This design was run with a modified .lib file in place of the original IHP SG13G2 PDK's. Gate delays, capacitances and power were changed (see the excerpt below), so these are not the results of the original IHP SG13G2. The PDK's .lef, .gds and wire RC files are unchanged.

File: src/rtl/seg_disp_pkg.sv
// Shared types and board constants for the seven-segment display arbiter.
package seg_disp_pkg;

    typedef enum logic {
        IDLE  = 1'b0,
        OWNED = 1'b1
    } seg_disp_state_t;

    localparam int unsigned SEG_WORD_W = 32;
    localparam logic [SEG_WORD_W-1:0] SEG_DEFAULT_WORD = 32'h0000_0000;

    // Requester slots as wired on the board
    localparam int unsigned SRC_CPU_DBG = 0;
    localparam int unsigned SRC_REGVIEW = 1;
    localparam int unsigned SRC_STATUS  = 2;
    localparam int unsigned SRC_ERROR   = 3;

endpackage

File: src/rtl/seg_rr_picker.sv
// Combinational round-robin search: first eligible request at or after start, wrapping.
module seg_rr_picker #(
    parameter int unsigned NUM_SRC = 4
) (
    input  logic [NUM_SRC-1:0]         req,
    input  logic [$clog2(NUM_SRC)-1:0] start,
    input  logic [NUM_SRC-1:0]         excl,
    output logic                       found,
    output logic [$clog2(NUM_SRC)-1:0] winner
);

    localparam int unsigned IDX_W = $clog2(NUM_SRC);

    logic [NUM_SRC-1:0] eligible;
    int unsigned        pos;
    logic [IDX_W-1:0]   pos_idx;

    assign eligible = req & ~excl;

    always_comb begin
        found   = 1'b0;
        winner  = '0;
        pos     = 0;
        pos_idx = '0;
        for (int unsigned i = 0; i < NUM_SRC; i++) begin
            pos = 32'(start) + i;
            if (pos >= NUM_SRC) begin
                pos = pos - NUM_SRC;
            end
            pos_idx = pos[IDX_W-1:0];
            if (!found && eligible[pos_idx]) begin
                found  = 1'b1;
                winner = pos_idx;
            end
        end
    end

endmodule

File: src/rtl/seg_display_arbiter.sv
// Round-robin owner arbitration with minimum dwell for the shared 8-digit display.
module seg_display_arbiter
    import seg_disp_pkg::*;
#(
    parameter int unsigned           NUM_SRC      = 4,
    parameter int unsigned           DWELL_CYCLES = 100_000_000,
    parameter logic [SEG_WORD_W-1:0] DEFAULT_WORD = SEG_DEFAULT_WORD
) (
    input  logic                                clk,
    input  logic                                rst_n,
    input  logic [NUM_SRC-1:0]                  req,
    input  logic [NUM_SRC-1:0][SEG_WORD_W-1:0]  src_data,
    output logic [NUM_SRC-1:0]                  grant,
    output logic                                owner_valid,
    output logic [$clog2(NUM_SRC)-1:0]          owner_id,
    output logic [SEG_WORD_W-1:0]               disp_data
);

    localparam int unsigned IDX_W = $clog2(NUM_SRC);
    localparam int unsigned CNT_W = $clog2(DWELL_CYCLES + 1);
    localparam logic [CNT_W-1:0] DWELL_LOAD = CNT_W'(DWELL_CYCLES - 1);

    seg_disp_state_t    state;
    logic [CNT_W-1:0]   dwell_cnt;
    logic [IDX_W-1:0]   last_owner;

    logic [IDX_W-1:0]   start_idx;
    logic               pick_found;
    logic [IDX_W-1:0]   pick_id;
    logic [NUM_SRC-1:0] pick_onehot;
    logic               do_grant;
    logic               do_idle;

    assign start_idx = (last_owner == IDX_W'(NUM_SRC - 1)) ? '0 : last_owner + IDX_W'(1);

    // grant is zero in IDLE, so it doubles as the "exclude current owner" mask
    seg_rr_picker #(
        .NUM_SRC (NUM_SRC)
    ) u_picker (
        .req    (req),
        .start  (start_idx),
        .excl   (grant),
        .found  (pick_found),
        .winner (pick_id)
    );

    always_comb begin
        pick_onehot          = '0;
        pick_onehot[pick_id] = 1'b1;
    end

    always_comb begin
        do_grant = 1'b0;
        do_idle  = 1'b0;
        case (state)
            IDLE: begin
                do_grant = pick_found;
            end
            OWNED: begin
                if (!req[owner_id]) begin
                    do_grant = pick_found;
                    do_idle  = !pick_found;
                end else if (dwell_cnt == '0) begin
                    do_grant = pick_found;
                end
            end
            default: begin
                do_idle = 1'b1;
            end
        endcase
    end

    always_ff @(posedge clk or negedge rst_n) begin
        if (!rst_n) begin
            state       <= IDLE;
            dwell_cnt   <= '0;
            last_owner  <= IDX_W'(NUM_SRC - 1);
            grant       <= '0;
            owner_valid <= 1'b0;
            owner_id    <= '0;
            disp_data   <= DEFAULT_WORD;
        end else begin
            // Uses the pre-edge owner, so a new owner's word lands one cycle after its grant
            disp_data <= owner_valid ? src_data[owner_id] : DEFAULT_WORD;

            if (do_grant) begin
                state       <= OWNED;
                dwell_cnt   <= DWELL_LOAD;
                last_owner  <= pick_id;
                grant       <= pick_onehot;
                owner_valid <= 1'b1;
                owner_id    <= pick_id;
            end else if (do_idle) begin
                state       <= IDLE;
                dwell_cnt   <= '0;
                grant       <= '0;
                owner_valid <= 1'b0;
                owner_id    <= '0;
            end else if (state == OWNED && dwell_cnt != '0) begin
                dwell_cnt <= dwell_cnt - CNT_W'(1);
            end
        end
    end

endmodule

File: config.mk
export PLATFORM = ihp-sg13g2
export DESIGN_NAME = seg_display_arbiter
export DESIGN_NICKNAME = d
export VERILOG_FILES = /design/src/rtl/seg_disp_pkg.sv /design/src/rtl/seg_rr_picker.sv /design/src/rtl/seg_display_arbiter.sv
export SDC_FILE = /design/constraint.sdc
export NUM_CORES = 1
export LEC_CHECK = 0
export BUFFER_PORTS_ARGS = -buffer_cell sg13g2_buf_2
export CORE_ASPECT_RATIO = 0.75
export CORE_UTILIZATION = 30
export CTS_CLUSTER_SIZE = 5
export DETAILED_ROUTE_END_ITERATION = 7
export LIB_FILES = /design/modified/sg13g2_stdcell_typ_1p20V_25C.lib
export SLEW_MARGIN = 20
export SYNTH_ARGS = -nofsm -noshare
export SYNTH_HDL_FRONTEND = slang
export SYNTH_SLANG_ARGS = --single-unit
File: constraint.sdc
create_clock -name clk -period 1.8 [get_ports clk]
set_input_delay 0.09 -clock clk [delete_from_list [all_inputs] [get_ports clk]]
set_output_delay 0.09 -clock clk [all_outputs]
set_load 0.1 [all_outputs]
File: ihp-sg13g2_excerpts/config.mk
# Some lines of ihp-sg13g2/config.mk
# A value set with ?= is a default, which the design's own settings replace.
export DONT_USE_CELLS += \
sg13g2_lgcp_1 \
sg13g2_sighold \
sg13g2_slgcp_1 \
sg13g2_dfrbp_2
export MIN_ROUTING_LAYER    ?= Metal2
export MAX_ROUTING_LAYER    ?= Metal5
File: ihp-sg13g2_excerpts/tech.lef
# Some lines of ihp-sg13g2/lef/sg13g2_tech.lef
LAYER Metal1
  TYPE ROUTING ;
  DIRECTION HORIZONTAL ;
  PITCH 0.42 ;
  WIDTH 0.16 ;
END Metal1
LAYER Metal2
  TYPE ROUTING ;
  DIRECTION VERTICAL ;
  PITCH 0.48 ;
  WIDTH 0.20 ;
END Metal2
LAYER Metal3
  TYPE ROUTING ;
  DIRECTION HORIZONTAL ;
  PITCH 0.42 ;
  WIDTH 0.20 ;
END Metal3
LAYER Metal4
  TYPE ROUTING ;
  DIRECTION VERTICAL ;
  PITCH 0.48 ;
  WIDTH 0.20 ;
END Metal4
LAYER Metal5
  TYPE ROUTING ;
  DIRECTION HORIZONTAL ;
  PITCH 0.42 ;
  WIDTH 0.20 ;
END Metal5
# Some lines of ihp-sg13g2/lef/sg13g2_stdcell.lef
SITE CoreSite
  CLASS CORE ;
  SIZE 0.48 BY 3.78 ;
END CoreSite
File: ihp-sg13g2_excerpts/setRC.tcl
# Some lines of ihp-sg13g2/setRC.tcl
# kohm/um and pF/um, for estimates until the routed wires are extracted.
set_layer_rc -layer Metal2 -resistance 2.53519E-03 -capacitance 1.69121E-04
set_layer_rc -layer Metal3 -resistance 1.54329E-03 -capacitance 1.82832E-04
set_layer_rc -layer Metal4 -resistance 6.31424E-04 -capacitance 1.66454E-04
set_layer_rc -layer Metal5 -resistance 6.84051E-04 -capacitance 8.57431E-05
set_wire_rc -signal -resistance 2.07259E-03 -capacitance 1.73072E-04
set_wire_rc -clock -resistance 2.48603E-03 -capacitance 1.44812E-04
File: ihp-sg13g2_excerpts/modified/cells.lib
/* modified .lib (not the original values) */
/* Excerpt of the modified library that the flow read. Cells: for some kinds of gate, the type with
   the most total area after synthesis (run 1). It also covers part of the worst setup path after
   layout (run 1). Some of that path's arcs have their delay table, with only the index points near
   the path's slews and loads. The other tables are samples, cut to their first index points. Other
   cells, attributes and tables are omitted. */
/* /design/modified/sg13g2_stdcell_typ_1p20V_25C.lib (modified) */
library (sg13g2_stdcell_typ_1p20V_25C) {
  delay_model : table_lookup;
  capacitive_load_unit (1,pf);
  leakage_power_unit : "1pW";
  time_unit : "1ns";
  voltage_unit : "1V";
  input_threshold_pct_fall : 50;
  input_threshold_pct_rise : 50;
  nom_voltage : 1.2;
  output_threshold_pct_fall : 50;
  output_threshold_pct_rise : 50;
  slew_lower_threshold_pct_fall : 20;
  slew_lower_threshold_pct_rise : 20;
  slew_upper_threshold_pct_fall : 80;
  slew_upper_threshold_pct_rise : 80;
  power_lut_template (POWER_7x7ds1) {
    variable_1 : input_transition_time;
    variable_2 : total_output_net_capacitance;
  }
  lu_table_template (TIMING_DELAY_7x7ds1) {
    variable_1 : input_net_transition;
    variable_2 : total_output_net_capacitance;
  }
  power_lut_template (passive_POWER_7x1ds1) {
    variable_1 : input_transition_time;
  }
  cell (sg13g2_a21oi_1) {
    area : 9.072;
    cell_leakage_power : 155.689;
    pin (Y) {
      direction : "output";
      function : "!((A1*A2)+B1)";
      max_capacitance : 0.3;
      timing () {
        related_pin : "A1";
        timing_sense : negative_unate;
        timing_type : combinational;
        cell_rise (TIMING_DELAY_7x7ds1) {
          index_1 ("0.0186, 0.0966");
          index_2 ("0.001, 0.0234, 0.039");
          values ( \
            "0.0300225, 0.11437, 0.171991", \
            "0.0464946, 0.135144, 0.193036" \
          );
        }
      }
    }
    pin (A1) {
      direction : "input";
      capacitance : 0.00301392;
    }
    pin (A2) {
      direction : "input";
      capacitance : 0.00304949;
    }
    pin (B1) {
      direction : "input";
      capacitance : 0.00287829;
    }
  }
  cell (sg13g2_and2_1) {
    area : 9.072;
    cell_leakage_power : 181.645;
    pin (X) {
      direction : "output";
      function : "(A*B)";
      max_capacitance : 0.3;
      timing () {
        related_pin : "A";
        timing_sense : positive_unate;
        timing_type : combinational;
        cell_rise (TIMING_DELAY_7x7ds1) {
          index_1 ("0.0186, 0.0966, 0.174");
          index_2 ("0.001, 0.0234, 0.039");
          values ( \
            "0.0450823, 0.0918558, 0.121574", \
            "0.0669713, 0.114407, 0.144073", \
            "0.0813355, 0.129333, 0.159153" \
          );
        }
      }
      internal_power () {
        related_pin : "B";
        rise_power (POWER_7x7ds1) {
          index_1 ("0.0186, 0.0966");
          index_2 ("0.001, 0.0234, 0.039");
          values ( \
            "0.0107275, 0.01128, 0.0112832", \
            "0.010389, 0.0108836, 0.0110159" \
          );
        }
      }
    }
    pin (A) {
      direction : "input";
      capacitance : 0.0020849;
    }
    pin (B) {
      direction : "input";
      capacitance : 0.00207962;
    }
  }
  cell (sg13g2_buf_1) {
    area : 7.2576;
    cell_leakage_power : 269.173;
    pin (X) {
      direction : "output";
      function : "A";
      max_capacitance : 0.3;
      timing () {
        related_pin : "A";
        timing_sense : positive_unate;
        timing_type : combinational;
        cell_fall (TIMING_DELAY_7x7ds1) {
          index_1 ("0.0186, 0.0966, 0.174");
          index_2 ("0.0234, 0.039, 0.0648, 0.108");
          values ( \
            "0.0895495, 0.118502, 0.166139, 0.245801", \
            "0.117973, 0.146981, 0.194656, 0.274327", \
            "0.135675, 0.164773, 0.212575, 0.292215" \
          );
        }
      }
    }
    pin (A) {
      direction : "input";
      capacitance : 0.00194652;
    }
  }
  cell (sg13g2_dfrbpq_1) {
    area : 48.9888;
    cell_leakage_power : 1378.39;
    pin (Q) {
      direction : "output";
      function : "IQ";
      max_capacitance : 0.3;
      timing () {
        related_pin : "CLK";
        timing_sense : non_unate;
        timing_type : rising_edge;
        cell_fall (TIMING_DELAY_7x7ds1) {
          index_1 ("0.0186, 0.0966");
          index_2 ("0.0234, 0.039, 0.0648");
          values ( \
            "0.129653, 0.151113, 0.186533", \
            "0.153049, 0.174594, 0.209995" \
          );
        }
      }
    }
    pin (CLK) {
      direction : "input";
      capacitance : 0.00293586;
      internal_power () {
        rise_power (passive_POWER_7x1ds1) {
          index_1 ("0.0186, 0.0966");
          values ( \
            "0.00905838, 0.00874161" \
          );
        }
      }
    }
    pin (D) {
      direction : "input";
      capacitance : 0.0015048;
    }
    pin (RESET_B) {
      direction : "input";
      capacitance : 0.00539186;
    }
    ff (IQ,IQN) {
      clear : "RESET_B'";
      clocked_on : "CLK";
      next_state : "D";
    }
  }
  cell (sg13g2_inv_1) {
    area : 5.4432;
    cell_leakage_power : 106.475;
    pin (Y) {
      direction : "output";
      function : "!(A)";
      max_capacitance : 0.3;
      timing () {
        related_pin : "A";
        timing_sense : negative_unate;
        timing_type : combinational;
        cell_rise (TIMING_DELAY_7x7ds1) {
          index_1 ("0.0186, 0.0966, 0.174");
          index_2 ("0.001, 0.0234");
          values ( \
            "0.0111049, 0.0458443", \
            "0.02151, 0.0687847", \
            "0.026708, 0.0869562" \
          );
        }
      }
    }
    pin (A) {
      direction : "input";
      capacitance : 0.00246601;
    }
  }
  cell (sg13g2_mux4_1) {
    area : 38.1024;
    cell_leakage_power : 627.716;
    pin (X) {
      direction : "output";
      function : "(A0*(!S0*!S1))+(A1*(S0*!S1))+(A2*(!S0*S1))+(A3*(S0*S1))";
      max_capacitance : 0.3;
      timing () {
        related_pin : "A0";
        timing_sense : positive_unate;
        timing_type : combinational;
        cell_rise (TIMING_DELAY_7x7ds1) {
          index_1 ("0.0186, 0.0966");
          index_2 ("0.001, 0.0234, 0.039");
          values ( \
            "0.0797459, 0.125962, 0.152042", \
            "0.0988587, 0.145153, 0.171243" \
          );
        }
      }
      internal_power () {
        related_pin : "S1";
        rise_power (POWER_7x7ds1) {
          index_1 ("0.0186, 0.0966");
          index_2 ("0.001, 0.0234");
          values ( \
            "0.00892376, 0.0092828", \
            "0.00927584, 0.00971072" \
          );
        }
      }
    }
    pin (A0) {
      direction : "input";
      capacitance : 0.0020868;
    }
    pin (A1) {
      direction : "input";
      capacitance : 0.00206981;
    }
    pin (A2) {
      direction : "input";
      capacitance : 0.00208579;
    }
    pin (A3) {
      direction : "input";
      capacitance : 0.00213211;
    }
    pin (S0) {
      direction : "input";
      capacitance : 0.00618659;
    }
    pin (S1) {
      direction : "input";
      capacitance : 0.00376354;
    }
  }
  cell (sg13g2_nand4_1) {
    area : 10.8864;
    cell_leakage_power : 154.756;
    pin (Y) {
      direction : "output";
      function : "!(A*B*C*D)";
      max_capacitance : 0.3;
      timing () {
        related_pin : "A";
        timing_sense : negative_unate;
        timing_type : combinational;
        cell_rise (TIMING_DELAY_7x7ds1) {
          index_1 ("0.0966, 0.174, 0.3294");
          index_2 ("0.001, 0.0234, 0.039");
          values ( \
            "0.049899, 0.127298, 0.169613", \
            "0.061818, 0.16006, 0.207094", \
            "0.0773748, 0.211045, 0.269856" \
          );
        }
      }
    }
    pin (A) {
      direction : "input";
      capacitance : 0.00295716;
    }
    pin (B) {
      direction : "input";
      capacitance : 0.00310065;
    }
    pin (C) {
      direction : "input";
      capacitance : 0.00311994;
    }
    pin (D) {
      direction : "input";
      capacitance : 0.00308932;
    }
  }
  cell (sg13g2_nor2_1) {
    area : 7.2576;
    cell_leakage_power : 131.019;
    pin (Y) {
      direction : "output";
      function : "!(A+B)";
      max_capacitance : 0.3;
    }
    pin (A) {
      direction : "input";
      capacitance : 0.00322312;
    }
    pin (B) {
      direction : "input";
      capacitance : 0.0030942;
    }
  }
  cell (sg13g2_nor4_2) {
    area : 21.7728;
    pin (Y) {
      direction : "output";
      function : "!(A+B+C+D)";
      max_capacitance : 0.6;
      timing () {
        related_pin : "A";
        timing_sense : negative_unate;
        timing_type : combinational;
        cell_rise (TIMING_DELAY_7x7ds1) {
          index_1 ("0.0186, 0.0966");
          index_2 ("0.001, 0.0468");
          values ( \
            "0.0633863, 0.220085", \
            "0.0778962, 0.234908" \
          );
        }
      }
    }
    pin (A) {
      direction : "input";
      capacitance : 0.00610441;
    }
    pin (B) {
      direction : "input";
      capacitance : 0.00606019;
    }
    pin (C) {
      direction : "input";
      capacitance : 0.00601238;
    }
    pin (D) {
      direction : "input";
      capacitance : 0.00586601;
    }
  }
  cell (sg13g2_o21ai_1) {
    area : 9.072;
    cell_leakage_power : 290.006;
    pin (Y) {
      direction : "output";
      function : "!((A1+A2)*B1)";
      max_capacitance : 0.3;
      timing () {
        related_pin : "A1";
        timing_sense : negative_unate;
        timing_type : combinational;
        cell_rise (TIMING_DELAY_7x7ds1) {
          index_1 ("0.0186, 0.0966");
          index_2 ("0.0234, 0.039");
          values ( \
            "0.138649, 0.20521", \
            "0.15874, 0.225477" \
          );
        }
      }
    }
    pin (A1) {
      direction : "input";
      capacitance : 0.00266352;
    }
    pin (A2) {
      direction : "input";
      capacitance : 0.00263907;
    }
    pin (B1) {
      direction : "input";
      capacitance : 0.00253561;
    }
  }
  cell (sg13g2_or4_1) {
    area : 14.5152;
    cell_leakage_power : 217.191;
    pin (X) {
      direction : "output";
      function : "(A+B+C+D)";
      max_capacitance : 0.3;
      timing () {
        related_pin : "A";
        timing_sense : positive_unate;
        timing_type : combinational;
        cell_rise (TIMING_DELAY_7x7ds1) {
          index_1 ("0.0186, 0.0966");
          index_2 ("0.001, 0.0234, 0.039");
          values ( \
            "0.0371525, 0.0754551, 0.0997568", \
            "0.0608465, 0.0990649, 0.123375" \
          );
        }
      }
    }
    pin (A) {
      direction : "input";
      capacitance : 0.00181149;
    }
    pin (B) {
      direction : "input";
      capacitance : 0.001748;
    }
    pin (C) {
      direction : "input";
      capacitance : 0.00172507;
    }
    pin (D) {
      direction : "input";
      capacitance : 0.0016676;
    }
  }
  cell (sg13g2_xor2_1) {
    area : 14.5152;
    cell_leakage_power : 288.315;
    pin (X) {
      direction : "output";
      function : "(A^B)";
      max_capacitance : 0.3;
      timing () {
        related_pin : "A";
        timing_sense : non_unate;
        timing_type : combinational;
        cell_rise (TIMING_DELAY_7x7ds1) {
          index_1 ("0.0186, 0.0966");
          index_2 ("0.001, 0.0234");
          values ( \
            "0.04933, 0.16016", \
            "0.0733653, 0.187964" \
          );
        }
      }
    }
    pin (A) {
      direction : "input";
      capacitance : 0.0052282;
    }
    pin (B) {
      direction : "input";
      capacitance : 0.00467341;
    }
  }
}
(results with the modified .lib)
# The excerpt's cells in the synthesized netlist (run 1)
# cell_type n total_area_um2
set synth_cells_by_type {}
lappend synth_cells_by_type {dfrbpq_1 68 3331.2}
lappend synth_cells_by_type {mux4_1 33 1257.4}
lappend synth_cells_by_type {and2_1 46 417.3}
lappend synth_cells_by_type {o21ai_1 25 226.8}
lappend synth_cells_by_type {nand4_1 20 217.7}
lappend synth_cells_by_type {buf_1 26 188.7}
lappend synth_cells_by_type {a21oi_1 12 108.9}
lappend synth_cells_by_type {nor2_1 14 101.6}
lappend synth_cells_by_type {or4_1 5 72.6}
lappend synth_cells_by_type {inv_1 13 70.8}
lappend synth_cells_by_type {nor4_2 3 65.3}
lappend synth_cells_by_type {xor2_1 3 43.5}
lappend synth_cells_by_type {{other types (21)} 104 1166.6}
lappend synth_cells_by_type {{all cells} 372 7268.4}

# Cell delays on the worst setup path of the routed design (run 1)
# Loads are pin plus wire capacitance. Wire resistance can move a delay away from a plain table lookup.
dict set report layout_path_start {
  path_type {reg-to-reg}
  launch_clk_at_ns 0.2213
}
# cell_type arc edge_in_out input_wire_delay_ns in_slew_ns load_cap_pF arc_delay_ns out_arrival_ns
set layout_path_arcs {}
lappend layout_path_arcs {dfrbpq_1 {CLK to Q} {rise to fall} 0.0000 0.0219 0.0320 0.1421 0.3633}
lappend layout_path_arcs {nor4_2 {A to Y} {fall to rise} 0.0006 0.0641 0.0301 0.1712 0.5351}
lappend layout_path_arcs {nand4_1 {B to Y} {rise to fall} 0.0008 0.1712 0.0043 0.1363 0.6721}
lappend layout_path_arcs {buf_1 {A to X} {fall to fall} 0.0000 0.0947 0.0270 0.1238 0.7959}
lappend layout_path_arcs {o21ai_1 {A1 to Y} {fall to rise} 0.0002 0.0745 0.0302 0.1816 0.9777}
lappend layout_path_arcs {nand2_2 {B to Y} {rise to fall} 0.0007 0.2050 0.0315 0.1574 1.1358}
lappend layout_path_arcs {buf_1 {A to X} {fall to fall} 0.0002 0.1192 0.0413 0.1559 1.2920}
lappend layout_path_arcs {buf_1 {A to X} {fall to fall} 0.0008 0.1105 0.0372 0.1465 1.4393}
lappend layout_path_arcs {nand4_1 {A to Y} {fall to rise} 0.0005 0.1002 0.0048 0.0636 1.5034}
dict set report layout_path_end {
  arrival_time_ns 1.5034
  required_time_ns 1.9439
  path_slack_ns 0.4405
}

(results with the modified .lib)
==> results of run 1 <==
[worst max path at each step]
| stage | slack (ns) | end | startpoint | depth (start not counted) |
|---|---|---|---|---|
| detailed placement | 0.47 | dwell_cnt[7] | dwell_cnt[0] | 8 |
| CTS | 0.45 | dwell_cnt[1] | dwell_cnt[0] | 8 |
| finish | 0.44 | dwell_cnt[1] | dwell_cnt[0] | 8 |
| global route | 0.31 | dwell_cnt[13] | dwell_cnt[0] | 8 |
| floorplan | 0.71 | dwell_cnt[26] | owner_id[1] | 9 |
| global placement | 0.56 | dwell_cnt[3] | dwell_cnt[0] | 8 |
[worst max-delay path, cell delays in order (launching register included)]
cell and delay [ns]:
dfrbpq_1 0.14, nor4_2 0.17, nand4_1 0.14, buf_1 0.12, o21ai_1 0.18, nand2_2 0.16
buf_1 0.16, buf_1 0.15, nand4_1 0.06
[stage by stage]
step | total power, mW | area (µm²) | hold slack, ns | cells
6_report | 9.18 | 9670 | 0.0749 | 575
5_1_grt | 9.51 | 9670 | 0.0489 | 575
4_1_cts | 9.23 | 9670 | 0.0568 | 575
3_5_place_dp | 6.61 | 8750 | 0.178 | 546
3_3_place_gp | 6.56 | 8750 | 0.177 | 546
2_1_floorplan | 5.87 | 7270 | 0.150 | 372
[state kept, by name, summed over array words and instances, names as in the netlist]
name        count
last_owner      2
disp_data      32
owner_id        2
grant           4
dwell_cnt      27
state           1
[layer usage]
metal,track usage (%),wire (µm),up-vias
Metal1,-,-,1838
Metal2,15.7,9880,1639
Metal3,10.0,7550,98
Metal4,0.121,328,4
Metal5,0,59,-
[power groups by stage]
stage	Sequential (mW)	Clock [mW]	Combinational, mW
2_1_floorplan	3.91	0	1.95
3_3_place_gp	2.60	0	3.96
3_5_place_dp	2.62	0	3.99
4_1_cts	2.62	2.62	4.00
5_1_grt	2.67	2.68	4.16
6_report	2.61	2.59	3.98
[cell type report]
class / instances / area (µm²) / share of cell area [%]
multi-input combinational: 254 / 3500 / 36.2
sequential: 68 / 3330 / 34.4
timing repair buffer: 211 / 1850 / 19.1
clock buffer: 29 / 924 / 9.55
inverter: 13 / 70.8 / 0.732
[cells by family (layout without fill, tap and decap cells)]
| logic type | Yosys count | count (layout) |
|---|---|---|
| AO/OA/AOI/OAI | 47 | 47 |
| XOR/XNOR | 5 | 5 |
| buffers and inverters | 50 | 253 |
| flip-flops | 68 | 68 |
| multiplexers | 38 | 38 |
| AND/OR/NAND/NOR | 164 | 164 |
[placed cells by master, fill, tap and decap left out, types with 11 or more instances in the layout]
cell,synthesis,layout
a21oi_1,12,12
and2_1,46,46
buf_1,26,36
buf_16,0,16
buf_2,3,175
buf_4,4,12
dfrbpq_1,68,68
inv_1,13,13
mux4_1,33,33
nand2_1,11,11
nand3_1,23,23
nand4_1,20,20
nor2_1,14,14
o21ai_1,25,25
==> flow_summary.yaml, run 1 <==
floorplanning:
  dieArea_um2: 36500
  rows: 35
  pin_count: 173
  start_util_pct: 30.7
  core_area_um2: 23700
  fp.dieW_um: 215
  die-height_um: 170
  taps: 0
min_path:
  hold_path_end: "disp_data[16]"
  hp-start: "src_data[16]"
  min_path_cells: 3
  min-delay-path-class: "in2reg"
synthesis:
  synth-main-ff-cell: "dfrbpq_1"
  yosysSeqAreaShare_pct: 45.8
  synthMostInstantiatedCell: "dfrbpq_1"
  yosys-top-cells-count: "68 x dfrbpq_1, 46 x and2_1, 33 x mux4_1, 26 x buf_1, 25 x o21ai_1"
  syn_avg_cell_area_um2: 19.5
  synth_compound_area_share_pct: 6.41
  synth-xor-area-share_pct: 0.999
  synth_area_leader_cell: "dfrbpq_1"
  syn_nets: 506
  synthCells: 372
  ys_types: 33
  yosysWarnings: 1
  synth-seq-cells: 68
  synth_top_area_share_pct: 45.8
  synth_comb_area_leader: "simple AND/OR/NAND/NOR gates"
  synthMuxAreaShare_pct: 18.5
  synthSimpleGateAreaFrac_pct: 22.2
  syn_area_um2: 7270
  synthTopCellsByArea: "dfrbpq_1 46%, mux4_1 17%, and2_1 5.7%"
clock_tree:
  clock_tree.root_cell: "buf_8"
  clkLatencyLatePin_ns: 0.22
  cts_tree: "built"
  cts.path.max_buffers: 2
  cts.hold.buffers_added: 0
  cts_inserted_buffers: 17
  postCtsResizedCells: 0
  postCtsSetupBuffers: 0
  h-tree-depth: 4
  cts_sinks: 68
  clkTransAtPathRegs_ns: 0.02
power:
  p_seq_share_pct: 28.5
  clock_power_share_pct: 28.2
  p_per_area_nw_per_um2: 950
  switchingPower_mw: 3.07
  switching_share_pct: 33.4
  leakage_nw: 1340
  internal_power_mw: 6.12
  combPwrFrac_pct: 43.4
  peakVddDrop_v: 0.00826
status:
  outcome: "finished, violations left"
  violations: "fanout limit"
worst_setup_path:
  r2r-end: "dwell_cnt[1]"
  arrival_ns: 1.50
  criticalPathCategory: "reg2reg"
  crit_path_end_kind: "flip-flop"
  reg2regPathDepth: 8
  crit_path_start_kind: "flip-flop"
  critPathRequiredTime_ns: 1.94
  reg2reg_setup_slack_ns: 0.44
  reg2reg_from: "dwell_cnt[0]"
  cp_max_fo: 8
timing:
  tightest_slew_ns: 0.296
  hold_viol: 0
  report.final.slew_viol_count: 0
  post-route-period-util_pct: 75.5
  max_freq_mhz: 736
  layout_setup_ws_ns: 0.440
  rsz0062_at_grt: "no"
  fin_worst_skew_ns: 0.00445
  slew_headroom_pct: 88.2
  setup_tns_ns: 0
  period_needed_ns: 1.36
  setup_viol_count_final: 0
  drv_fanout: 1
grt:
  grt_pass1_vias: 3759
  antenna_found_initial: 0
  grt_use_total_pct: 6.31
  grt.overflow.total: 0
  grt_first_pass_wirelength_um: 26200
  grt_max_degree: 17
layout:
  fill_cells: 1439
  drive_gt1_share_pct: 36.5
  area_growth_pct: 33.1
  nets: 699
  fin_util_pct: 40.8
  n_antenna_cell: 0
detailed_routing:
  antenna_left: 0
  routedWlPerCell_um: 31.0
  drtIter0Drc: 261
  firstDrtPassIters: 4
  via_count: 3579
  drc: 0
  finalWirelength_um: 17800
  vias_per_cell: 6.22
placed_design:
  routabilityCongestion: 0.594
  hpwl_um: 14500
  place_ws_ns: 0.466
  placement.io_buffers: 172
run:
  cap_viol_max_count: 0
Power figures use the tool's default switching activity.
==> run 2, diff against run 1 <==
==> constraint.sdc (replaced) <==
create_clock -name clk -period 1.2 [get_ports clk]
set_input_delay 0.06 -clock clk [delete_from_list [all_inputs] [get_ports clk]]
set_output_delay 0.06 -clock clk [all_outputs]
set_load 0.1 [all_outputs]
(results with the modified .lib)
==> run 2 against run 1 <==
The run still ends with fanout limit unresolved; sequential power rose by 50%; worst hold slack got worse by 0.028 ns; maximum frequency rose by 24%; critical path type unchanged; largest cell class unchanged; largest power group unchanged.
==> flow_summary.yaml, run 2 (synthesized netlist as in run 1, its figures left out) <==
clock_tree:
  clkTransAtPathRegs_ns: 0.02
  clock_tree.root_cell: "buf_8"
  cts.path.max_buffers: 2
  clkLatencyLatePin_ns: 0.22
  postCtsSetupBuffers: 0
  cts_inserted_buffers: 17
  postCtsResizedCells: 0
  h-tree-depth: 4
  cts_sinks: 68
  cts.hold.buffers_added: 0
  cts_tree: "built"
grt:
  grt.overflow.total: 0
  grt_pass1_vias: 3836
  grt_max_degree: 17
  grt_use_total_pct: 6.25
  antenna_found_initial: 0
  grt_first_pass_wirelength_um: 26100
timing:
  setup_viol_count_final: 0
  post-route-period-util_pct: 91.7
  report.final.slew_viol_count: 0
  max_freq_mhz: 909
  rsz0062_at_grt: "no"
  tightest_slew_ns: 0.278
  fin_worst_skew_ns: 0.00304
  drv_fanout: 1
  setup_tns_ns: 0
  slew_headroom_pct: 88.9
  period_needed_ns: 1.10
  hold_viol: 0
power:
  leakage_nw: 1340
  switchingPower_mw: 4.61
  internal_power_mw: 9.22
  p_per_area_nw_per_um2: 1420
  combPwrFrac_pct: 43.8
  p_seq_share_pct: 28.2
  clock_power_share_pct: 27.9
  peakVddDrop_v: 0.0239
  switching_share_pct: 33.3
layout:
  largest_reg_flops: 32
  reg_top3: "disp_data (32), dwell_cnt (27), grant (4)"
  multiInputGateArea_um2: 3500
  drive_gt1_share_pct: 35.1
  nets: 713
  n_antenna_cell: 0
  instances_no_fill: 589
  mostFrequentLayoutCells: "172 x buf_2, 68 x dfrbpq_1, 53 x buf_1, 46 x and2_1, 33 x mux4_1"
  final_common_cell: "buf_2"
  fill_cells: 1445
  area_growth_pct: 34.4
  largest_register: "disp_data"
  fin_util_pct: 41.2
  seq_area_um2: 3330
detailed_routing:
  antenna_left: 0
  finalWirelength_um: 17700
  firstDrtPassIters: 4
  drtIter0Drc: 152
  via_count: 3600
  routedWlPerCell_um: 30.1
  drc: 0
  vias_per_cell: 6.11
worst_setup_path:
  crit_path_start_kind: "flip-flop"
  path_buf_inv: 1
  path_cells: "nor3_1 > nand4_1 > o21ai_1 > nand2_2 > buf_1 > mux2_1"
  max_stage_delay_ns: 0.29
  cpLargestDelayFamily: "simple AND/OR/NAND/NOR gates"
  crit_slowest_cell: "nand4_1"
  crit_path_end_kind: "flip-flop"
  critPathRequiredTime_ns: 1.35
  cp_max_fo: 8
  arrival_ns: 1.25
  criticalPathCategory: "reg2reg"
placed_design:
  routabilityCongestion: 0.595
  placement.io_buffers: 172
  hpwl_um: 14800
  dpl.cell_count: 560
floorplanning:
  taps: 0
  core_area_um2: 23700
  start_util_pct: 30.7
  dieArea_um2: 36500
  pin_count: 173
  rows: 35
  die-height_um: 170
  fp.dieW_um: 215
status:
  violations: "fanout limit"
  outcome: "finished, violations left"
run:
  cap_viol_max_count: 0
min_path:
  min-delay-path-class: "in2reg"
[run 2: changes by cell type in the layout (fill, tap and decap cells not counted), sizes merged]
cell	previous run	this run
buf	240	254
[run 2: cell type report]
type                    instances  share of cell area, %
inverters                      13                  0.724
clock buffers                  29                   9.45
multi-input cells             254                   35.8
flip-flops and latches         68                   34.1
repair buffers                225                   19.9
[run 2: final timing paths]
path | start | to | slack (ns) | cells past startpoint
hold / removal | src_data[15] | disp_data[15] | 0.05 | 3
setup / recovery | dwell_cnt[4] | grant[2] | 0.1 | 6
min in group asynchronous | rst_n | grant[1] | 0.14 | 2
hold reg to reg | dwell_cnt[26] | dwell_cnt[26] | 0.18 | 2
max in group asynchronous | rst_n | dwell_cnt[25] | 0.83 | 3
setup reg to reg | dwell_cnt[4] | grant[2] | 0.1 | 6
[run 2: per-stage QoR]
stage / cell area, µm² / total power, mW / worst slack [ns] / hold WS (ns)
floorplan: 7270 / 8.80 / 0.112 / 0.120
global placement: 8850 / 9.91 / 0.226 / 0.178
detailed placement: 8850 / 9.99 / 0.172 / 0.180
CTS: 9770 / 13.9 / 0.143 / 0.0252
global route: 9770 / 14.4 / 0.0408 / 0.0225
finish: 9770 / 13.8 / 0.0993 / 0.0471
[run 2: layer usage]
| layer | vias to the layer above | wire length, µm | GRT usage, % |
|---|---|---|---|
| Metal1 | 1872 | - | - |
| Metal2 | 1645 | 9690 | 15.0 |
| Metal3 | 80 | 7680 | 10.4 |
| Metal4 | 3 | 317 | 0 |
| Metal5 | - | 34 | 0 |
[run 2: power by group through the flow]
stage / logic [mW] / registers, mW / clock network (mW)
floorplan: 2.93 / 5.87 / 0
global placement: 6.01 / 3.90 / 0
detailed placement: 6.07 / 3.92 / 0
CTS: 6.08 / 3.91 / 3.92
global route: 6.35 / 4.00 / 4.02
finish: 6.06 / 3.91 / 3.87
[run 2: worst register-to-register path: stages, from the launching register on]
cell      delay, ns
dfrbpq_1       0.13
nor3_1         0.14
nand4_1        0.29
o21ai_1        0.13
nand2_2        0.14
buf_1          0.13
mux2_1         0.08
==> run 3, diff against run 2 <==
--- a/config.mk
+++ b/config.mk
@@ -11,6 +11,7 @@
 export CTS_CLUSTER_SIZE = 5
 export DETAILED_ROUTE_END_ITERATION = 7
 export LIB_FILES = /design/modified/sg13g2_stdcell_typ_1p20V_25C.lib
+export PLACE_DENSITY = 0.56
 export SLEW_MARGIN = 20
 export SYNTH_ARGS = -nofsm -noshare
 export SYNTH_HDL_FRONTEND = slang
(results with the modified .lib)
==> run 3 against run 2 <==
The flow still finishes with violations (fanout limit); via count up 0.33%; clock skew up 0.00052 ns; maximum frequency up 6.1%; sequential power about the same; first-iteration DRC count up 61%; final cell count down 0.85%; critical path type unchanged; largest cell class unchanged.
==> flow_summary.yaml, run 3 (synthesized netlist as in run 1, its figures left out) <==
layout:
  mostFrequentLayoutCells: "173 x buf_2, 68 x dfrbpq_1, 46 x and2_1, 46 x buf_1, 33 x mux4_1"
  multiInputGateArea_um2: 3500
  fin_util_pct: 41.1
  fill_cells: 1476
  drive_gt1_share_pct: 35.6
  nets: 708
  n_antenna_cell: 0
  reg_top3: "disp_data (32), dwell_cnt (27), grant (4)"
  largest_register: "disp_data"
  largest_reg_flops: 32
  seq_area_um2: 3330
  area_growth_pct: 34.0
  final_common_cell: "buf_2"
detailed_routing:
  drc: 0
  finalWirelength_um: 18900
  antenna_left: 0
  routedWlPerCell_um: 32.3
  firstDrtPassIters: 6
  via_count: 3612
  drtIter0Drc: 244
  vias_per_cell: 6.18
power:
  internal_power_mw: 9.20
  power.total_mw: 13.9
  p_per_area_nw_per_um2: 1420
  clock_power_share_pct: 28.0
  p_seq_share_pct: 28.3
  switching_share_pct: 33.6
  leakage_nw: 1330
  peakVddDrop_v: 0.0316
  combPwrFrac_pct: 43.7
  switchingPower_mw: 4.66
floorplanning:
  core_area_um2: 23700
  rows: 35
  dieArea_um2: 36500
  start_util_pct: 30.7
  taps: 0
  fp.dieW_um: 215
  pin_count: 173
  die-height_um: 170
worst_setup_path:
  r2r-end: "last_owner[0]"
  reg2reg_setup_slack_ns: 0.16
  crit_path_start_kind: "flip-flop"
  criticalPathCategory: "reg2reg"
  arrival_ns: 1.19
  crit_path_end_kind: "flip-flop"
  critPathRequiredTime_ns: 1.35
  cp_max_fo: 8
  reg2reg_from: "dwell_cnt[18]"
  reg2regPathDepth: 6
min_path:
  hold_path_end: "disp_data[5]"
  min-delay-path-class: "in2reg"
  hp-start: "src_data[5]"
  min_path_cells: 3
timing:
  setup_viol_count_final: 0
  drv_fanout: 1
  max_freq_mhz: 964
  post-route-period-util_pct: 86.4
  report.final.slew_viol_count: 0
  rsz0062_at_grt: "no"
  fin_worst_skew_ns: 0.00355
  period_needed_ns: 1.04
  setup_tns_ns: 0
  layout_setup_ws_ns: 0.163
  slew_headroom_pct: 90.5
  hold_viol: 0
  tightest_slew_ns: 0.239
clock_tree:
  cts_inserted_buffers: 17
  cts.path.max_buffers: 2
  cts_tree: "built"
  postCtsSetupBuffers: 0
  cts_sinks: 68
  clkLatencyLatePin_ns: 0.22
  clock_tree.root_cell: "buf_8"
  clkTransAtPathRegs_ns: 0.02
  h-tree-depth: 4
grt:
  grt_use_total_pct: 6.72
  grt_first_pass_wirelength_um: 27600
  grt_max_degree: 17
  grt_pass1_vias: 3944
  grt.overflow.total: 0
  antenna_found_initial: 0
placed_design:
  placement.io_buffers: 172
  place_ws_ns: 0.190
  routabilityCongestion: 0.620
  hpwl_um: 15700
status:
  outcome: "finished, violations left"
  violations: "fanout limit"
run:
  cap_viol_max_count: 0
## run 3: changes by cell type in the layout (fill, tap and decap cells not counted), sizes merged
cell / delta
buf: -6
dlygate4sd3: +1
## run 3: power groups by stage
stage	Combinational, mW	Sequential (mW)	Clock (mW)
after floorplan	2.93	5.87	0
after global routing	6.35	4.01	4.03
final	6.06	3.92	3.88
after global placement	6.05	3.91	0
after detailed placement	6.08	3.93	0
after CTS	6.10	3.93	3.92
## run 3: how the worst max path moves through the flow
stage	startpoint	to	slack, ns	cells past startpoint
finish	dwell_cnt[18]	last_owner[0]	0.16	6
global route	dwell_cnt[0]	last_owner[1]	0.06	6
CTS	dwell_cnt[0]	last_owner[1]	0.19	6
detailed placement	dwell_cnt[0]	last_owner[1]	0.19	6
global placement	dwell_cnt[0]	last_owner[1]	0.23	6
floorplan	owner_id[1]	dwell_cnt[26]	0.11	9
## run 3: stage by stage
step	instance area, µm²	std cells	hold slack [ns]
after floorplan	7270	372	0.120
after global placement	8800	554	0.176
after detailed placement	8800	554	0.179
after CTS	9740	584	0.0318
after global routing	9740	584	0.0206
final	9740	584	0.0473
## run 3: routing by layer
layer	vias to the layer above	wire length, µm	global-route usage, %
Metal3	47	8920	11.8
Metal4	0	154	0.0121
Metal5	-	0	0
Metal2	1706	9780	15.4
Metal1	1859	-	-
## run 3: repair_timing
item | 4_1_cts | 5_1_grt
hold endpoints to repair | 1 | 0
hold buffers | 1 | 0
gates resized for setup | 0 | 0
## run 3: critical path: stages (launching register included)
cell and delay [ns]:
dfrbpq_1 0.15, nor4_2 0.12, nand4_1 0.23, o21ai_1 0.13
buf_1 0.13, and2_1 0.11, mux2_1 0.09
## run 3: layout make-up
class,count,area share [%]
Clock buffer,29,9.48
Multi-Input combinational cell,254,35.9
Timing Repair Buffer,220,19.7
Inverter,13,0.726
Sequential cell,68,34.2
